--- config.mk ---
export PLATFORM = asap7
export DESIGN_NAME = bus_arbit_flat
export DESIGN_NICKNAME = d
export VERILOG_FILES = /design/src/rtl/bus_arbit_if.sv /design/src/rtl/bus_arbit.sv /design/src/flat_wrapper.sv
export SDC_FILE = /design/constraint.sdc
export NUM_CORES = 1
export LEC_CHECK = 0
export BUFFER_PORTS_ARGS = -buffer_cell BUFx2_ASAP7_75t_R
export CORE_MARGIN = 1.2
export CORE_UTILIZATION = 36
export CORNER = BC
export CTS_CLUSTER_SIZE = 14
export DETAILED_ROUTE_END_ITERATION = 16
export PLACE_DENSITY = 0.95
export SYNTH_ARGS = -nofsm -noshare
export SYNTH_HDL_FRONTEND = slang
export SYNTH_SLANG_ARGS = --single-unit
--- constraint.sdc ---
# times in ps, capacitances in fF
create_clock -name clk -period 230 [get_ports clk]
set_clock_uncertainty 5 [all_clocks]
set_input_delay 11.5 -clock clk [delete_from_list [all_inputs] [get_ports clk]]
set_output_delay 11.5 -clock clk [all_outputs]
set_load 1 [all_outputs]
--- src/rtl/bus_arbit_if.sv ---
// -----------------------------------------------------------------------------
// bus_arbit_if
//
// Purpose:
//   Bundles every signal that passes through the two-master bus arbiter: the
//   request, write-enable, address and write-data lines of both masters, the two
//   grant lines, and the shared slave-side bus that feeds the address decoder.
//
// Modports:
//   master : the view held by the two masters (host and accelerator/DMA). They
//            drive M0_* / M1_* and observe the grants and the shared bus.
//   slave  : the view held by the arbiter, which is the slave of both masters.
//            It consumes M0_* / M1_* and drives the grants and S_*.
//
// Signals:
//   M0_req, M0_wr, M0_address, M0_dout : master 0 (host, default owner)
//   M1_req, M1_wr, M1_address, M1_dout : master 1 (accelerator / DMA)
//   M0_grant, M1_grant                 : exactly one is high at all times
//   S_address, S_wr, S_din             : shared bus towards the decoder/slaves
// -----------------------------------------------------------------------------
interface bus_arbit_if #(
    parameter int ADDR_WIDTH = 8,
    parameter int DATA_WIDTH = 32
);

    logic                  M0_req;
    logic                  M0_wr;
    logic [ADDR_WIDTH-1:0] M0_address;
    logic [DATA_WIDTH-1:0] M0_dout;

    logic                  M1_req;
    logic                  M1_wr;
    logic [ADDR_WIDTH-1:0] M1_address;
    logic [DATA_WIDTH-1:0] M1_dout;

    logic                  M0_grant;
    logic                  M1_grant;

    logic [ADDR_WIDTH-1:0] S_address;
    logic                  S_wr;
    logic [DATA_WIDTH-1:0] S_din;

    modport master (
        output M0_req, M0_wr, M0_address, M0_dout,
        output M1_req, M1_wr, M1_address, M1_dout,
        input  M0_grant, M1_grant,
        input  S_address, S_wr, S_din
    );

    modport slave (
        input  M0_req, M0_wr, M0_address, M0_dout,
        input  M1_req, M1_wr, M1_address, M1_dout,
        output M0_grant, M1_grant,
        output S_address, S_wr, S_din
    );

endinterface : bus_arbit_if

--- src/rtl/bus_arbit.sv ---
// -----------------------------------------------------------------------------
// bus_arbit
//
// Purpose:
//   Two-master bus arbiter and master-side multiplexer, placed directly upstream
//   of the bus address decoder. Master 0 (host) is the default owner and keeps
//   the bus parked when nobody requests it. Master 1 (accelerator/DMA) gets the
//   bus when it asks and master 0 is idle. Under contention a fairness counter
//   hands the bus over after MAX_HOLD consecutive contended cycles, so neither
//   master can starve the other.
//
// Parameters:
//   ADDR_WIDTH : master and bus address width
//   DATA_WIDTH : write-data width
//   MAX_HOLD   : consecutive contended cycles one master keeps the grant (1..255)
//
// Ports:
//   clk   : system clock, rising edge
//   reset : synchronous, active-high reset
//   bus   : bus_arbit_if.slave -- master request/write/address/data inputs,
//           grant outputs, and the shared S_address / S_wr / S_din bus
//
// Timing:
//   Requests sampled at edge N change the grant right after edge N (one cycle,
//   no dead cycle between owners). Grants decode straight from the state
//   register. The bus mux is combinational from the registered owner and the
//   owner's live request, so a granted master's beat appears in the same cycle.
// -----------------------------------------------------------------------------
module bus_arbit #(
    parameter int ADDR_WIDTH = 8,
    parameter int DATA_WIDTH = 32,
    parameter int MAX_HOLD   = 8
) (
    input  logic        clk,
    input  logic        reset,
    bus_arbit_if.slave  bus
);

    typedef enum logic {
        M0_GRANT = 1'b0,
        M1_GRANT = 1'b1
    } state_e;

    // Last hold_cnt value an owner may reach under contention; reaching it
    // forces the hand-off on that edge, so the owner holds exactly MAX_HOLD.
    localparam logic [7:0] HOLD_LAST = 8'(MAX_HOLD - 1);

    state_e     state_q, state_d;
    logic [7:0] hold_cnt_q, hold_cnt_d;

    logic       contended;
    logic       hold_expired;

    assign contended    = bus.M0_req & bus.M1_req;
    assign hold_expired = contended && (hold_cnt_q == HOLD_LAST);

    // -------------------------------------------------------------------------
    // State and fairness counter registers
    // -------------------------------------------------------------------------
    // NOTE: registers are updated with non-blocking assignments so every flop
    // samples the pre-edge values; blocking here would create order-dependent
    // simulation that no longer matches the synthesised hardware.
    always_ff @(posedge clk) begin
        if (reset) begin
            state_q    <= M0_GRANT;
            hold_cnt_q <= 8'd0;
        end else begin
            state_q    <= state_d;
            hold_cnt_q <= hold_cnt_d;
        end
    end

    // -------------------------------------------------------------------------
    // Next-state and fairness counter logic
    // -------------------------------------------------------------------------
    // NOTE: every variable written here gets a default first, so no path can
    // leave it unassigned and infer a latch.
    always_comb begin
        state_d    = state_q;
        hold_cnt_d = 8'd0;

        unique case (state_q)
            M0_GRANT: begin
                // Hand over either because the host went idle while the
                // accelerator waits, or because the host used up its share.
                if ((!bus.M0_req && bus.M1_req) || hold_expired) begin
                    state_d = M1_GRANT;
                end
            end
            M1_GRANT: begin
                // The accelerator never parks the bus: as soon as it stops
                // requesting, ownership returns to the host.
                if (!bus.M1_req || hold_expired) begin
                    state_d = M0_GRANT;
                end
            end
            default: begin
                state_d = M0_GRANT;
            end
        endcase

        // The counter only measures an unbroken contended run of the current
        // owner; any hand-off or any cycle without contention restarts it.
        if ((state_d == state_q) && contended) begin
            hold_cnt_d = hold_cnt_q + 8'd1;
        end
    end

    // -------------------------------------------------------------------------
    // Grant decode (registered state only, glitch-free)
    // -------------------------------------------------------------------------
    assign bus.M0_grant = (state_q == M0_GRANT);
    assign bus.M1_grant = (state_q == M1_GRANT);

    // -------------------------------------------------------------------------
    // Master-side bus multiplexer
    // -------------------------------------------------------------------------
    // Only the owner can reach the bus. An idle owner drives the all-ones
    // address, which the decoder maps to no slave, with a read and zero data.
    always_comb begin
        bus.S_address = '1;
        bus.S_wr      = 1'b0;
        bus.S_din     = '0;

        if ((state_q == M0_GRANT) && bus.M0_req) begin
            bus.S_address = bus.M0_address;
            bus.S_wr      = bus.M0_wr;
            bus.S_din     = bus.M0_dout;
        end else if ((state_q == M1_GRANT) && bus.M1_req) begin
            bus.S_address = bus.M1_address;
            bus.S_wr      = bus.M1_wr;
            bus.S_din     = bus.M1_dout;
        end
    end

    // -------------------------------------------------------------------------
    // Structural properties
    // -------------------------------------------------------------------------
    // Exactly one master owns the bus at every edge.
    a_grant_onehot: assert property (
        @(posedge clk) disable iff (reset)
        $onehot({bus.M0_grant, bus.M1_grant})
    );

    // The fairness counter can never run past the hand-off point.
    a_hold_bound: assert property (
        @(posedge clk) disable iff (reset)
        hold_cnt_q <= HOLD_LAST
    );

endmodule : bus_arbit

--- src/flat_wrapper.sv ---
// flat-port wrapper written by rule: the top's interface ports become plain ports
module bus_arbit_flat 
#(
    parameter int ADDR_WIDTH = 8,
    parameter int DATA_WIDTH = 32,
    parameter int MAX_HOLD   = 8
)
  (clk, reset, bus_M0_req, bus_M0_wr, bus_M0_address, bus_M0_dout, bus_M1_req, bus_M1_wr, bus_M1_address, bus_M1_dout, bus_M0_grant, bus_M1_grant, bus_S_address, bus_S_wr, bus_S_din);
  bus_arbit_if #(.ADDR_WIDTH(ADDR_WIDTH), .DATA_WIDTH(DATA_WIDTH)) bus_i ();
  input  logic clk;
  input  logic reset;
  input wire logic [$bits(bus_i.M0_req)-1:0] bus_M0_req;
  input wire logic [$bits(bus_i.M0_wr)-1:0] bus_M0_wr;
  input wire logic [$bits(bus_i.M0_address)-1:0] bus_M0_address;
  input wire logic [$bits(bus_i.M0_dout)-1:0] bus_M0_dout;
  input wire logic [$bits(bus_i.M1_req)-1:0] bus_M1_req;
  input wire logic [$bits(bus_i.M1_wr)-1:0] bus_M1_wr;
  input wire logic [$bits(bus_i.M1_address)-1:0] bus_M1_address;
  input wire logic [$bits(bus_i.M1_dout)-1:0] bus_M1_dout;
  output wire logic [$bits(bus_i.M0_grant)-1:0] bus_M0_grant;
  output wire logic [$bits(bus_i.M1_grant)-1:0] bus_M1_grant;
  output wire logic [$bits(bus_i.S_address)-1:0] bus_S_address;
  output wire logic [$bits(bus_i.S_wr)-1:0] bus_S_wr;
  output wire logic [$bits(bus_i.S_din)-1:0] bus_S_din;
  assign bus_i.M0_req = bus_M0_req;
  assign bus_i.M0_wr = bus_M0_wr;
  assign bus_i.M0_address = bus_M0_address;
  assign bus_i.M0_dout = bus_M0_dout;
  assign bus_i.M1_req = bus_M1_req;
  assign bus_i.M1_wr = bus_M1_wr;
  assign bus_i.M1_address = bus_M1_address;
  assign bus_i.M1_dout = bus_M1_dout;
  assign bus_M0_grant = bus_i.M0_grant;
  assign bus_M1_grant = bus_i.M1_grant;
  assign bus_S_address = bus_i.S_address;
  assign bus_S_wr = bus_i.S_wr;
  assign bus_S_din = bus_i.S_din;
  bus_arbit #(.ADDR_WIDTH(ADDR_WIDTH), .DATA_WIDTH(DATA_WIDTH), .MAX_HOLD(MAX_HOLD)) u_core (.clk(clk), .reset(reset), .bus(bus_i));
endmodule
# Yosys cells after proc, flatten, opt, wreduce, memory -nomap -nowiden
# Cells that the tools add are included.
# op_classes
mux	9
order_cmp	0
shift	0
n_bitwise	3
div_mod_pow	0
multipliers	0
addsub	1
eq_ne	2
reduce_logical	10
# ops
cell	n
$mux 32	2
$mux 8	2
$add 8x1->8 const B	1
$eq 8x3->1 const B	1
$logic_and 1x1->1	5
$mux 1	4
$logic_not 1->1	2
$logic_or 1x1->1	2
$not 1->1	2
$pmux 1 s2	1
$reduce_or 2->1	1
$and 1x1->1	1
$eq 1x1->1	1
# totals
mem_count	0
reg_bits	9
ram_bits	0
latchBits	0
romBits	0

# Depth between registers and ports, before layout
# Gate-level depths: netlist (run 1).
# depth
depth_word	9
depth_mapped	5
depth_no_buf	3

# Least setup slack after synthesis (run 1)
# No wires, ideal clock.
# synth_path
path_kind	reg2reg
start	reg u_core.hold_cnt_q[0]
end	reg u_core.hold_cnt_q[5]
period_less_slack_ps	157.9
path_stages_with_launch	6
slack_ps	72.1
arrival_ps	137.8
setup_ps	15.1
cell_sequence	DFFHQNx1 -> BUFx6f -> OR5x1 -> BUFx3 -> XOR2x2 -> AND2x2
# synth_via
elab_chain_cells	9
word_cells_on_any_way	12
# synth_lines
item	line	source
from (decl)	bus_arbit.sv:49	logic [7:0] hold_cnt_q, hold_cnt_d;
from (signal assigned)	bus_arbit.sv:69	hold_cnt_q <= hold_cnt_d;
$eq 8x3->1	bus_arbit.sv:55	assign hold_expired = contended && (hold_cnt_q == HOLD_LAST);
$logic_and 1x1->1	bus_arbit.sv:55	
$logic_or 1x1->1 (on tied branches)	bus_arbit.sv:93, bus_arbit.sv:86	
$mux 1 (on tied branches)	bus_arbit.sv:93, bus_arbit.sv:86	
$pmux 1 s2	bus_arbit.sv:82	unique case (state_q)
$eq 1x1->1	bus_arbit.sv:104	if ((state_d == state_q) && contended) begin
$logic_and 1x1->1	bus_arbit.sv:104	
$not 1->1 (no line)	n/a	
$reduce_or 2->1 (no line)	n/a	
# Several ways; a longest one is shown, not always the timed one.
# A chain may end at the register's enable or synchronous reset.

# Worst setup path after layout (run 1)
# layout_path
start	reg u_core.state_q (netlist: u_core.bus.M1_grant)
end	out bus_S_address[7]
# layout_via
elab_chain_cells	3
word_cells_on_any_way	5
# layout_lines
item	line	source
from (decl)	bus_arbit.sv:48	state_e state_q, state_d;
from (signal assigned)	bus_arbit.sv:68	state_q <= state_d;
$logic_and 1x1->1 / $not 1->1 (equally long branches)	bus_arbit.sv:129, bus_arbit.sv:125	
$mux 8 / $logic_and 1x1->1 (equally long branches)	bus_arbit.sv:129, bus_arbit.sv:125	
$mux 8 *	bus_arbit.sv:125	if ((state_q == M0_GRANT) && bus.M0_req) begin
to (decl)	flat_wrapper.sv:22	output wire logic [$bits(bus_i.S_address)-1:0] bus_S_address;
# Every way passes the cells marked *; elsewhere a longest branch is shown, timed or not.

==> results of run 1 <==
-- cell families (layout without fill, tap and decap cells) --
family	Yosys count	count (layout)	share of synthesized area, %
compound gates	48	48	46.8
xor+xnor	2	2	2.59
buf+inv	16	136	9.79
flops	9	9	21.2
simple gates	24	24	19.6
-- layout make-up --
class / count / area (um2) / area share, %
clock buffer: 4 / 0.292 / 1.31
timing repair buffer: 129 / 9.42 / 42.3
inverter: 3 / 0.160 / 0.721
multi-input combinational: 74 / 8.53 / 38.3
sequential: 9 / 2.62 / 11.8
tap: 42 / 1.22 / 5.50
-- worst max-delay path: stages, from the launching register on --
cell,delay (ps)
DFFHQNx1,43
BUFx3,35
NAND2x1,36
OA22x2,23
BUFx2,14
-- worst min path at each step --
stage                               startpoint                    to  depth (start not counted)
after floorplan                     bus_M1_req  u_core.hold_cnt_q[4]                          2
after global placement    u_core.hold_cnt_q[4]  u_core.hold_cnt_q[4]                          2
after detailed placement  u_core.hold_cnt_q[4]  u_core.hold_cnt_q[4]                          2
after CTS                           bus_M1_req  u_core.hold_cnt_q[2]                          3
after global routing                bus_M1_req  u_core.hold_cnt_q[4]                          3
final                               bus_M1_req  u_core.hold_cnt_q[2]                          3
-- power breakdown --
part | internal (mW) | switching (mW)
clock | 0.0230 | 0.0207
sequential | 0.0597 | 0.00104
combinational | 0.0571 | 0.0326
-- per-layer routing --
metal | vias up | part of all wire (%) | track usage (%)
M3 | 201 | 43 | 16.6
M7 | - | 0 | 0
M4 | 93 | 12 | 3.66
M5 | 0 | 15 | 8.16
M6 | 0 | 0 | 0
M2 | 842 | 30 | 17.2
M1 | 662 | - | -
-- flip-flops by register name, summed over array words and instances (netlist names) --
signal / count
u_core.bus.M1_grant: 1
u_core.hold_cnt_q: 8
-- synth_stat cells (all sizes together), types with 2 or more instances --
| master | instances | share of area [%] |
|---|---|---|
| AO32 | 33 | 31 |
| XOR2 | 2 | 2.6 |
| NOR3 | 2 | 2.6 |
| OR2 | 2 | 1.7 |
| DFFHQN | 9 | 21 |
| OR3 | 2 | 1.5 |
| OA22 | 8 | 9.4 |
| NAND2 | 4 | 2.8 |
| BUF | 13 | 8.5 |
| AND2 | 6 | 4.2 |
| OAI21 | 4 | 3.8 |
| AND4 | 3 | 2.7 |
| AND3 | 3 | 2.1 |
| INV | 3 | 1.3 |
-- through the flow --
step	hold slack, ps	power (mW)
after floorplan	26.4	0.0988
after global placement	44.5	0.152
after detailed placement	44.8	0.152
after CTS	14.9	0.195
after global routing	15.4	0.201
final	15.5	0.194
==> results_dict.tcl, run 1 <==
set metrics [dict create \
    first_global_vias 1697 \
    dr_wl_m3_um 233 \
    setup_viol 0 \
    cts_buffers 3 \
    clockBufferDepth 2 \
    r2r_slack_ps 66 \
    worstReg2RegStart "u_core.bus.M1_grant" \
    worstSetupPathType "reg2out" \
    synth_ff_type "DFFHQNx1" \
    wl_m2_um 163 \
    synth_cell_types 25 \
    rows 21 \
    io_pins 129 \
    start_kind "register" \
    synth_nets 185 \
    drive_gt1_share_pct 71.7 \
    p_leak_nw 12.7 \
    root_buffer "BUFx2" \
    first_pass_iters 4 \
    grt_pass1_wl_um 795 \
    hpwlAfterDp_um 455 \
    synth_cells 99 \
    wl_per_cell_um 2.08 \
    maxCapViolations 0 \
    p_per_area_nw_per_um2 8730 \
    hold_viol_final 0 \
    ir_drop_mv 3.58 \
    syn_avg_cell_area_um2 0.125 \
    dp_cells 257 \
    mostFrequentLayoutCells "132 x BUFx2, 33 x AO32x1, 9 x DFFHQNx1" \
    reg2reg_depth 4 \
    synth_area_um2 12.4 \
    place_ws_ps 62.4 \
    wirelength_um 544 \
    die_h_um 8.26 \
    overflow 0 \
    cp_max_fo 35 \
    area_growth_pct 80.0 \
    io_buffers 128 \
    gp_congestion 0.518 \
    ys_seq_elements 9 \
    grt_max_degree 37 \
    cts.repair.resized 0 \
    post-route-period-util_pct 86.4 \
    dieArea_um2 68.2 \
    grt_setup_unrepaired "no" \
    final_util_pct 67.9 \
    yosysWarnings 1 \
    drc 0 \
    dr_wl_m4_um 65 \
    via_per_inst 6.89 \
    die_x_um 8.26 \
    slew_headroom_pct 76.3 \
    stdcell_count 261 \
    clk_latency_ps 28 \
    layout_commonest_cell "BUFx2" \
    worstPathArrival_ps 182 \
    grt_use_total_pct 9.17 \
    cts_setup_buffers 0 \
    dpl_cell_area_um2 22.0 \
    cp-end-kind "output port" \
    clk_pin_slew_ps 13 \
    antenna_cells 0 \
    maxClockFrequency_mhz 5030 \
    timing.final.ws_setup_ps 31.3 \
    hold_class "in2reg" \
    postCtsHoldBufs 0 \
    status "finished, final reports clean" \
    cts_sinks 9 \
    h-tree-depth 1 \
    cp.required_ps 214 \
    fill_cells 185 \
    worstSetupEndpoint "bus_S_address[7]" \
    start_util_pct 37.7 \
    fin_tns_setup_ps 0 \
    synthArstFlopShare_pct 0 \
    ys_seq_area_share_pct 21.2 \
    fp.coreArea_um2 32.8 \
    worstMarginPinSlew_ps 75.8 \
    maxSlewViolCount 0 \
    final_nets 306 \
    cts_tree "built" \
    drt_iter0_drc 34 \
    startpoint "u_core.bus.M1_grant" \
    fin_crit_ps 199 \
    vias 1798 \
    reg2reg_to "u_core.bus.M1_grant" \
    stdcell_area_um2 22.2 \
    ant_nets 0 \
]
Note: power is estimated with default switching activity, not from simulation.
==> run 2: changes to the inputs <==
--- a/config.mk
+++ b/config.mk
@@ -6,8 +6,10 @@
 export NUM_CORES = 1
 export LEC_CHECK = 0
 export BUFFER_PORTS_ARGS = -buffer_cell BUFx2_ASAP7_75t_R
+export CELL_PAD_IN_SITES_DETAIL_PLACEMENT = 1
+export CELL_PAD_IN_SITES_GLOBAL_PLACEMENT = 1
 export CORE_MARGIN = 1.2
-export CORE_UTILIZATION = 36
+export CORE_UTILIZATION = 23
 export CORNER = BC
 export CTS_CLUSTER_SIZE = 14
 export DETAILED_ROUTE_END_ITERATION = 16
==> constraint.sdc (replaced) <==
# times in ps, capacitances in fF
create_clock -name clk -period 230 [get_ports clk]
set_clock_uncertainty 5 [all_clocks]
set_input_delay 11.5 -clock clk [delete_from_list [all_inputs] [get_ports clk]]
set_output_delay 11.5 -clock clk [all_outputs]
set_load 10 [all_outputs]
==> results_dict.tcl, run 2 (synthesis gave the netlist of run 1 again) <==
set metrics [dict create \
    fp.coreArea_um2 50.8 \
    maxCapViolations 0 \
    post-route-period-util_pct 93.3 \
    hold_viol_final 0 \
    clk_latency_ps 29 \
    fin_tns_setup_ps 0 \
    gp_congestion 0.562 \
    ir_drop_mv 1.37 \
    final_nets 306 \
    ant_nets 0 \
    via_per_inst 6.49 \
    start_util_pct 24.3 \
    grt_pass1_wl_um 897 \
    p_per_area_nw_per_um2 11600 \
    cts_setup_buffers 0 \
    worstReg2RegStart "u_core.bus.M1_grant" \
    regMostFlops "u_core.hold_cnt_q" \
    maxClockFrequency_mhz 4660 \
    dr_wl_m3_um 256 \
    first_pass_iters 4 \
    postCtsHoldBufs 0 \
    largest_reg_flops 8 \
    reg2reg_to "u_core.bus.M1_grant" \
    p_sw_mw 0.121 \
    cp_max_fo 35 \
    cp.required_ps 214 \
    cp-end-kind "output port" \
    grt_setup_unrepaired "no" \
    r2r_slack_ps 64 \
    grt_use_total_pct 7.28 \
    worstSetupEndpoint "bus_S_address[2]" \
    worstSetupPathType "reg2out" \
    drc 0 \
    dr_wl_m4_um 101 \
    cts_sinks 9 \
    io_buffers 128 \
    first_global_vias 1759 \
    vias 1760 \
    die_h_um 9.73 \
    dieArea_um2 94.7 \
    overflow 0 \
    pwr-share-clk_pct 17.0 \
    antenna_cells 0 \
    seqPwrFrac_pct 23.2 \
    p_int_mw 0.141 \
    reg2reg_depth 4 \
    area_growth_pct 82.3 \
    setup_viol 0 \
    mostFrequentLayoutCells "132 x BUFx2, 33 x AO32x1, 9 x DFFHQNx1" \
    cts.repair.resized 0 \
    startpoint "u_core.bus.M1_grant" \
    hold_class "in2reg" \
    dpl_cell_area_um2 22.2 \
    clockBufferDepth 2 \
    h-tree-depth 1 \
    fill_cells 387 \
    cts_buffers 3 \
    p_leak_nw 12.7 \
    wirelength_um 603 \
    wl_m2_um 191 \
    maxSlewViolCount 0 \
    wl_per_cell_um 2.23 \
    seq_area_um2 2.62 \
    start_kind "register" \
    slew_headroom_pct 75.8 \
    drive_gt1_share_pct 71.7 \
    status "finished, final reports clean" \
    swShare_pct 46.2 \
    fin_crit_ps 215 \
    clk_pin_slew_ps 13 \
    root_buffer "BUFx2" \
    die_x_um 9.73 \
    layout_commonest_cell "BUFx2" \
    grt_max_degree 37 \
    worstPathArrival_ps 198 \
    cts_tree "built" \
    rows 26 \
    multi_input_area_um2 8.53 \
    drt_iter0_drc 57 \
    combPwrFrac_pct 59.8 \
    io_pins 129 \
    hpwlAfterDp_um 516 \
    worstMarginPinSlew_ps 77.3 \
    stdcell_area_um2 22.5 \
]
-- run 2: cell counts in the layout (fill, tap and decap cells not counted) --
Identical to the previous run, type by type.
-- run 2: critical path, cell delays in order (launching register included) --
cell	delay, ps
DFFHQNx1	43
BUFx3	34
NAND2x1	38
OA22x2	23
BUFx2	26
-- run 2: worst min-delay path by stage --
stage | start | to | slack (ps) | cells past startpoint
floorplan | bus_M1_req | u_core.hold_cnt_q[4] | 26 | 2
global placement | u_core.hold_cnt_q[4] | u_core.hold_cnt_q[4] | 44 | 2
detailed placement | u_core.hold_cnt_q[4] | u_core.hold_cnt_q[4] | 45 | 2
CTS | bus_M1_req | u_core.hold_cnt_q[4] | 15 | 3
global route | bus_M1_req | u_core.hold_cnt_q[4] | 16 | 3
finish | bus_M1_req | u_core.hold_cnt_q[4] | 15 | 3
-- run 2: layout make-up --
cell class / instances / share of cell area, %
Multi-Input combinational cell: 74 / 37.8
Tap cell: 52 / 6.73
Clock buffer: 4 / 1.29
Timing Repair Buffer: 129 / 41.8
Inverter: 3 / 0.712
Sequential cell: 9 / 11.6
-- run 2: per-layer routing --
layer	up-vias	share of wire, %	global-route usage, %
M5	0	8.8	4.00
M6	0	0	0
M1	662	-	-
M4	65	17	4.99
M7	-	0	0
M3	197	42	13.3
M2	836	32	13.5
-- run 2: power groups by stage --
| stage | Sequential (mW) | Combinational [mW] | Clock, mW |
|---|---|---|---|
| floorplan | 0.0631 | 0.102 | 0 |
| global placement | 0.0627 | 0.156 | 0 |
| detailed placement | 0.0627 | 0.157 | 0 |
| CTS | 0.0608 | 0.158 | 0.0448 |
| global route | 0.0607 | 0.161 | 0.0482 |
| finish | 0.0608 | 0.157 | 0.0447 |
-- run 2: through the flow --
step	hold slack [ps]	cells	setup slack, ps	util [%]	total power, mW
after floorplan	26.4	99	13.6	-	0.165
after global placement	44.3	267	51.1	43.8	0.219
after detailed placement	44.9	267	48.3	43.8	0.220
after CTS	15.3	271	15.0	44.4	0.263
after global routing	16.1	271	6.34	44.4	0.270
final	15.0	271	15.4	44.4	0.262
==> run 3: changes to the inputs <==
--- a/config.mk
+++ b/config.mk
@@ -5,14 +5,16 @@
 export SDC_FILE = /design/constraint.sdc
 export NUM_CORES = 1
 export LEC_CHECK = 0
+export ABC_AREA = 1
 export BUFFER_PORTS_ARGS = -buffer_cell BUFx2_ASAP7_75t_R
 export CELL_PAD_IN_SITES_DETAIL_PLACEMENT = 1
 export CELL_PAD_IN_SITES_GLOBAL_PLACEMENT = 1
 export CORE_MARGIN = 1.2
-export CORE_UTILIZATION = 23
+export CORE_UTILIZATION = 25
 export CORNER = BC
 export CTS_CLUSTER_SIZE = 14
 export DETAILED_ROUTE_END_ITERATION = 16
+export HOLD_SLACK_MARGIN = 3.0
 export PLACE_DENSITY = 0.95
 export SYNTH_ARGS = -nofsm -noshare
 export SYNTH_HDL_FRONTEND = slang
==> results_dict.tcl, run 3 <==
set metrics [dict create \
    via_per_inst 6.24 \
    synth_comb_area_leader "compound AO/OA/AOI/OAI gates" \
    p_leak_nw 13.9 \
    timing.hold.ws_ps 9.75 \
    ant_nets 0 \
    grt_setup_unrepaired "no" \
    dieArea_um2 97.8 \
    drc 0 \
    synth_cell_types 20 \
    status "finished, final reports clean" \
    antenna_cells 0 \
    synth_nets 215 \
    hold_viol_final 0 \
    grt_pass1_wl_um 922 \
    cts.repair.resized 0 \
    worstSetupPathType "reg2out" \
    synth-compound-area-share_pct 42.2 \
    worstPathArrival_ps 208 \
    synth_common_cells "33 x AO32x1, 24 x INVx1, 10 x NAND2x1" \
    fin_crit_ps 224 \
    synth_top_cell_by_area "AO32x1" \
    cp.required_ps 214 \
    cts_sinks 9 \
    root_buffer "BUFx2" \
    hold_class "in2reg" \
    cts_buffers 3 \
    largest_reg_flops 8 \
    fp.coreArea_um2 53.9 \
    post-route-period-util_pct 97.5 \
    maxCapViolations 0 \
    overflow 0 \
    synth_simple_gate_area_share_pct 24.3 \
    die_h_um 9.89 \
    fin_tns_setup_ps 0 \
    dp_cells 303 \
    synth_area_um2 14.0 \
    hpwlAfterDp_um 531 \
    final_nets 342 \
    synthXorXnorAreaFrac_pct 0 \
    synth_adder_area_share_pct 0 \
    ir_drop_mv 1.73 \
    start_kind "register" \
    ys_seq_elements 9 \
    io_pins 129 \
    place_ws_ps 47.8 \
    grt_max_degree 43 \
    start_util_pct 26.0 \
    synth.area.top_cells "AO32x1 27%, DFFHQNx1 19%, AOI22x1 8.3%" \
    timing.final.ws_setup_ps 5.81 \
    area_growth_pct 76.8 \
    ys_seq_area_share_pct 18.7 \
    maxSlewViolCount 0 \
    cp_max_fo 42 \
    yosysTopAreaCellShare_pct 27.4 \
    postCtsHoldBufs 2 \
    synth.most_common_cell "AO32x1" \
    grt_use_total_pct 7.29 \
    wirelength_um 616 \
    p_per_area_nw_per_um2 10800 \
    setup_viol 0 \
    synth_cells 129 \
    stdcell_count 309 \
    first_pass_iters 4 \
    cts_setup_buffers 0 \
    slew_headroom_pct 65.1 \
    syn_avg_cell_area_um2 0.109 \
    yosysWarnings 1 \
    regMostFlops "u_core.hold_cnt_q" \
    drt_iter0_drc 95 \
    cts_tree "built" \
    total_power_mw 0.269 \
    maxClockFrequency_mhz 4460 \
    clockBufferDepth 2 \
    vias 1929 \
    synthArstFlopShare_pct 0 \
    drive_gt1_share_pct 60.0 \
    synth_ff_type "DFFHQNx1" \
    layout_commonest_cell "BUFx2" \
    die_x_um 9.89 \
    first_global_vias 1894 \
    h-tree-depth 1 \
    mostFrequentLayoutCells "134 x BUFx2, 33 x AO32x1, 24 x INVx1" \
    clk_latency_ps 28 \
    gp_congestion 0.519 \
    worstMarginPinSlew_ps 112 \
    clk_pin_slew_ps 14 \
    io_buffers 128 \
    rows 27 \
    cp-end-kind "output port" \
    wl_per_cell_um 1.99 \
]
==> run 3: cell types whose count changed in the layout (fill, tap and decap cells not counted), moves of 6 or more <==
| cell | delta |
|---|---|
| AOI22x1 | +8 |
| INVx1 | +22 |
| OA22x2 | -8 |
| NOR2x1 | +7 |
| NAND2x1 | +6 |
==> run 3: metrics by stage <==
stage	util, %	instance area, um2
floorplan	-	14.0
global placement	45.2	24.4
detailed placement	45.2	24.4
CTS	46.0	24.8
global route	46.0	24.8
finish	46.0	24.8
==> run 3: cells by family after synthesis <==
logic type	count (synthesis)
compound gates	49
buf+inv	38
simple gates	33
flops	9
==> run 3: worst max-delay path, cell delays in order, from the launching register on <==
cell	delay (ps)
DFFHQNx1	45
AND2x2	49
AO32x1	42
BUFx2	26
==> run 3: per-layer routing <==
layer	vias up	wire [um]	GRT usage, %
M7	-	0	0
M6	0	0	0
M5	0	85	5.25
M4	79	73	2.80
M3	173	248	13.4
M2	947	209	14.5
M1	730	-	-
==> run 3: final cells by class <==
cell class	instances	area, um2
Clock buffer	4	0.292
Timing Repair Buffer	132	9.65
Fill cell	453	29.1
Inverter	28	1.33
Sequential cell	9	2.62
Tap cell	54	1.57
Multi-Input combinational cell	82	9.33
==> run 3: path summary, 6_finish.rpt <==
kind,from,to,slack [ps],depth (start not counted)
max,u_core.bus.M1_grant,bus_S_din[3],6,3
max reg2reg,u_core.bus.M1_grant,u_core.bus.M1_grant,71,6
min,bus_M0_req,u_core.hold_cnt_q[1],10,4
min reg2reg,u_core.hold_cnt_q[1],u_core.hold_cnt_q[1],44,2
==> run 3: where the power goes <==
part	switching, mW	internal [mW]	total (mW)
clock network	0.0208	0.0230	0.0438
registers	0.000857	0.0597	0.0606
logic	0.106	0.0586	0.164
total	0.127	0.141	0.269
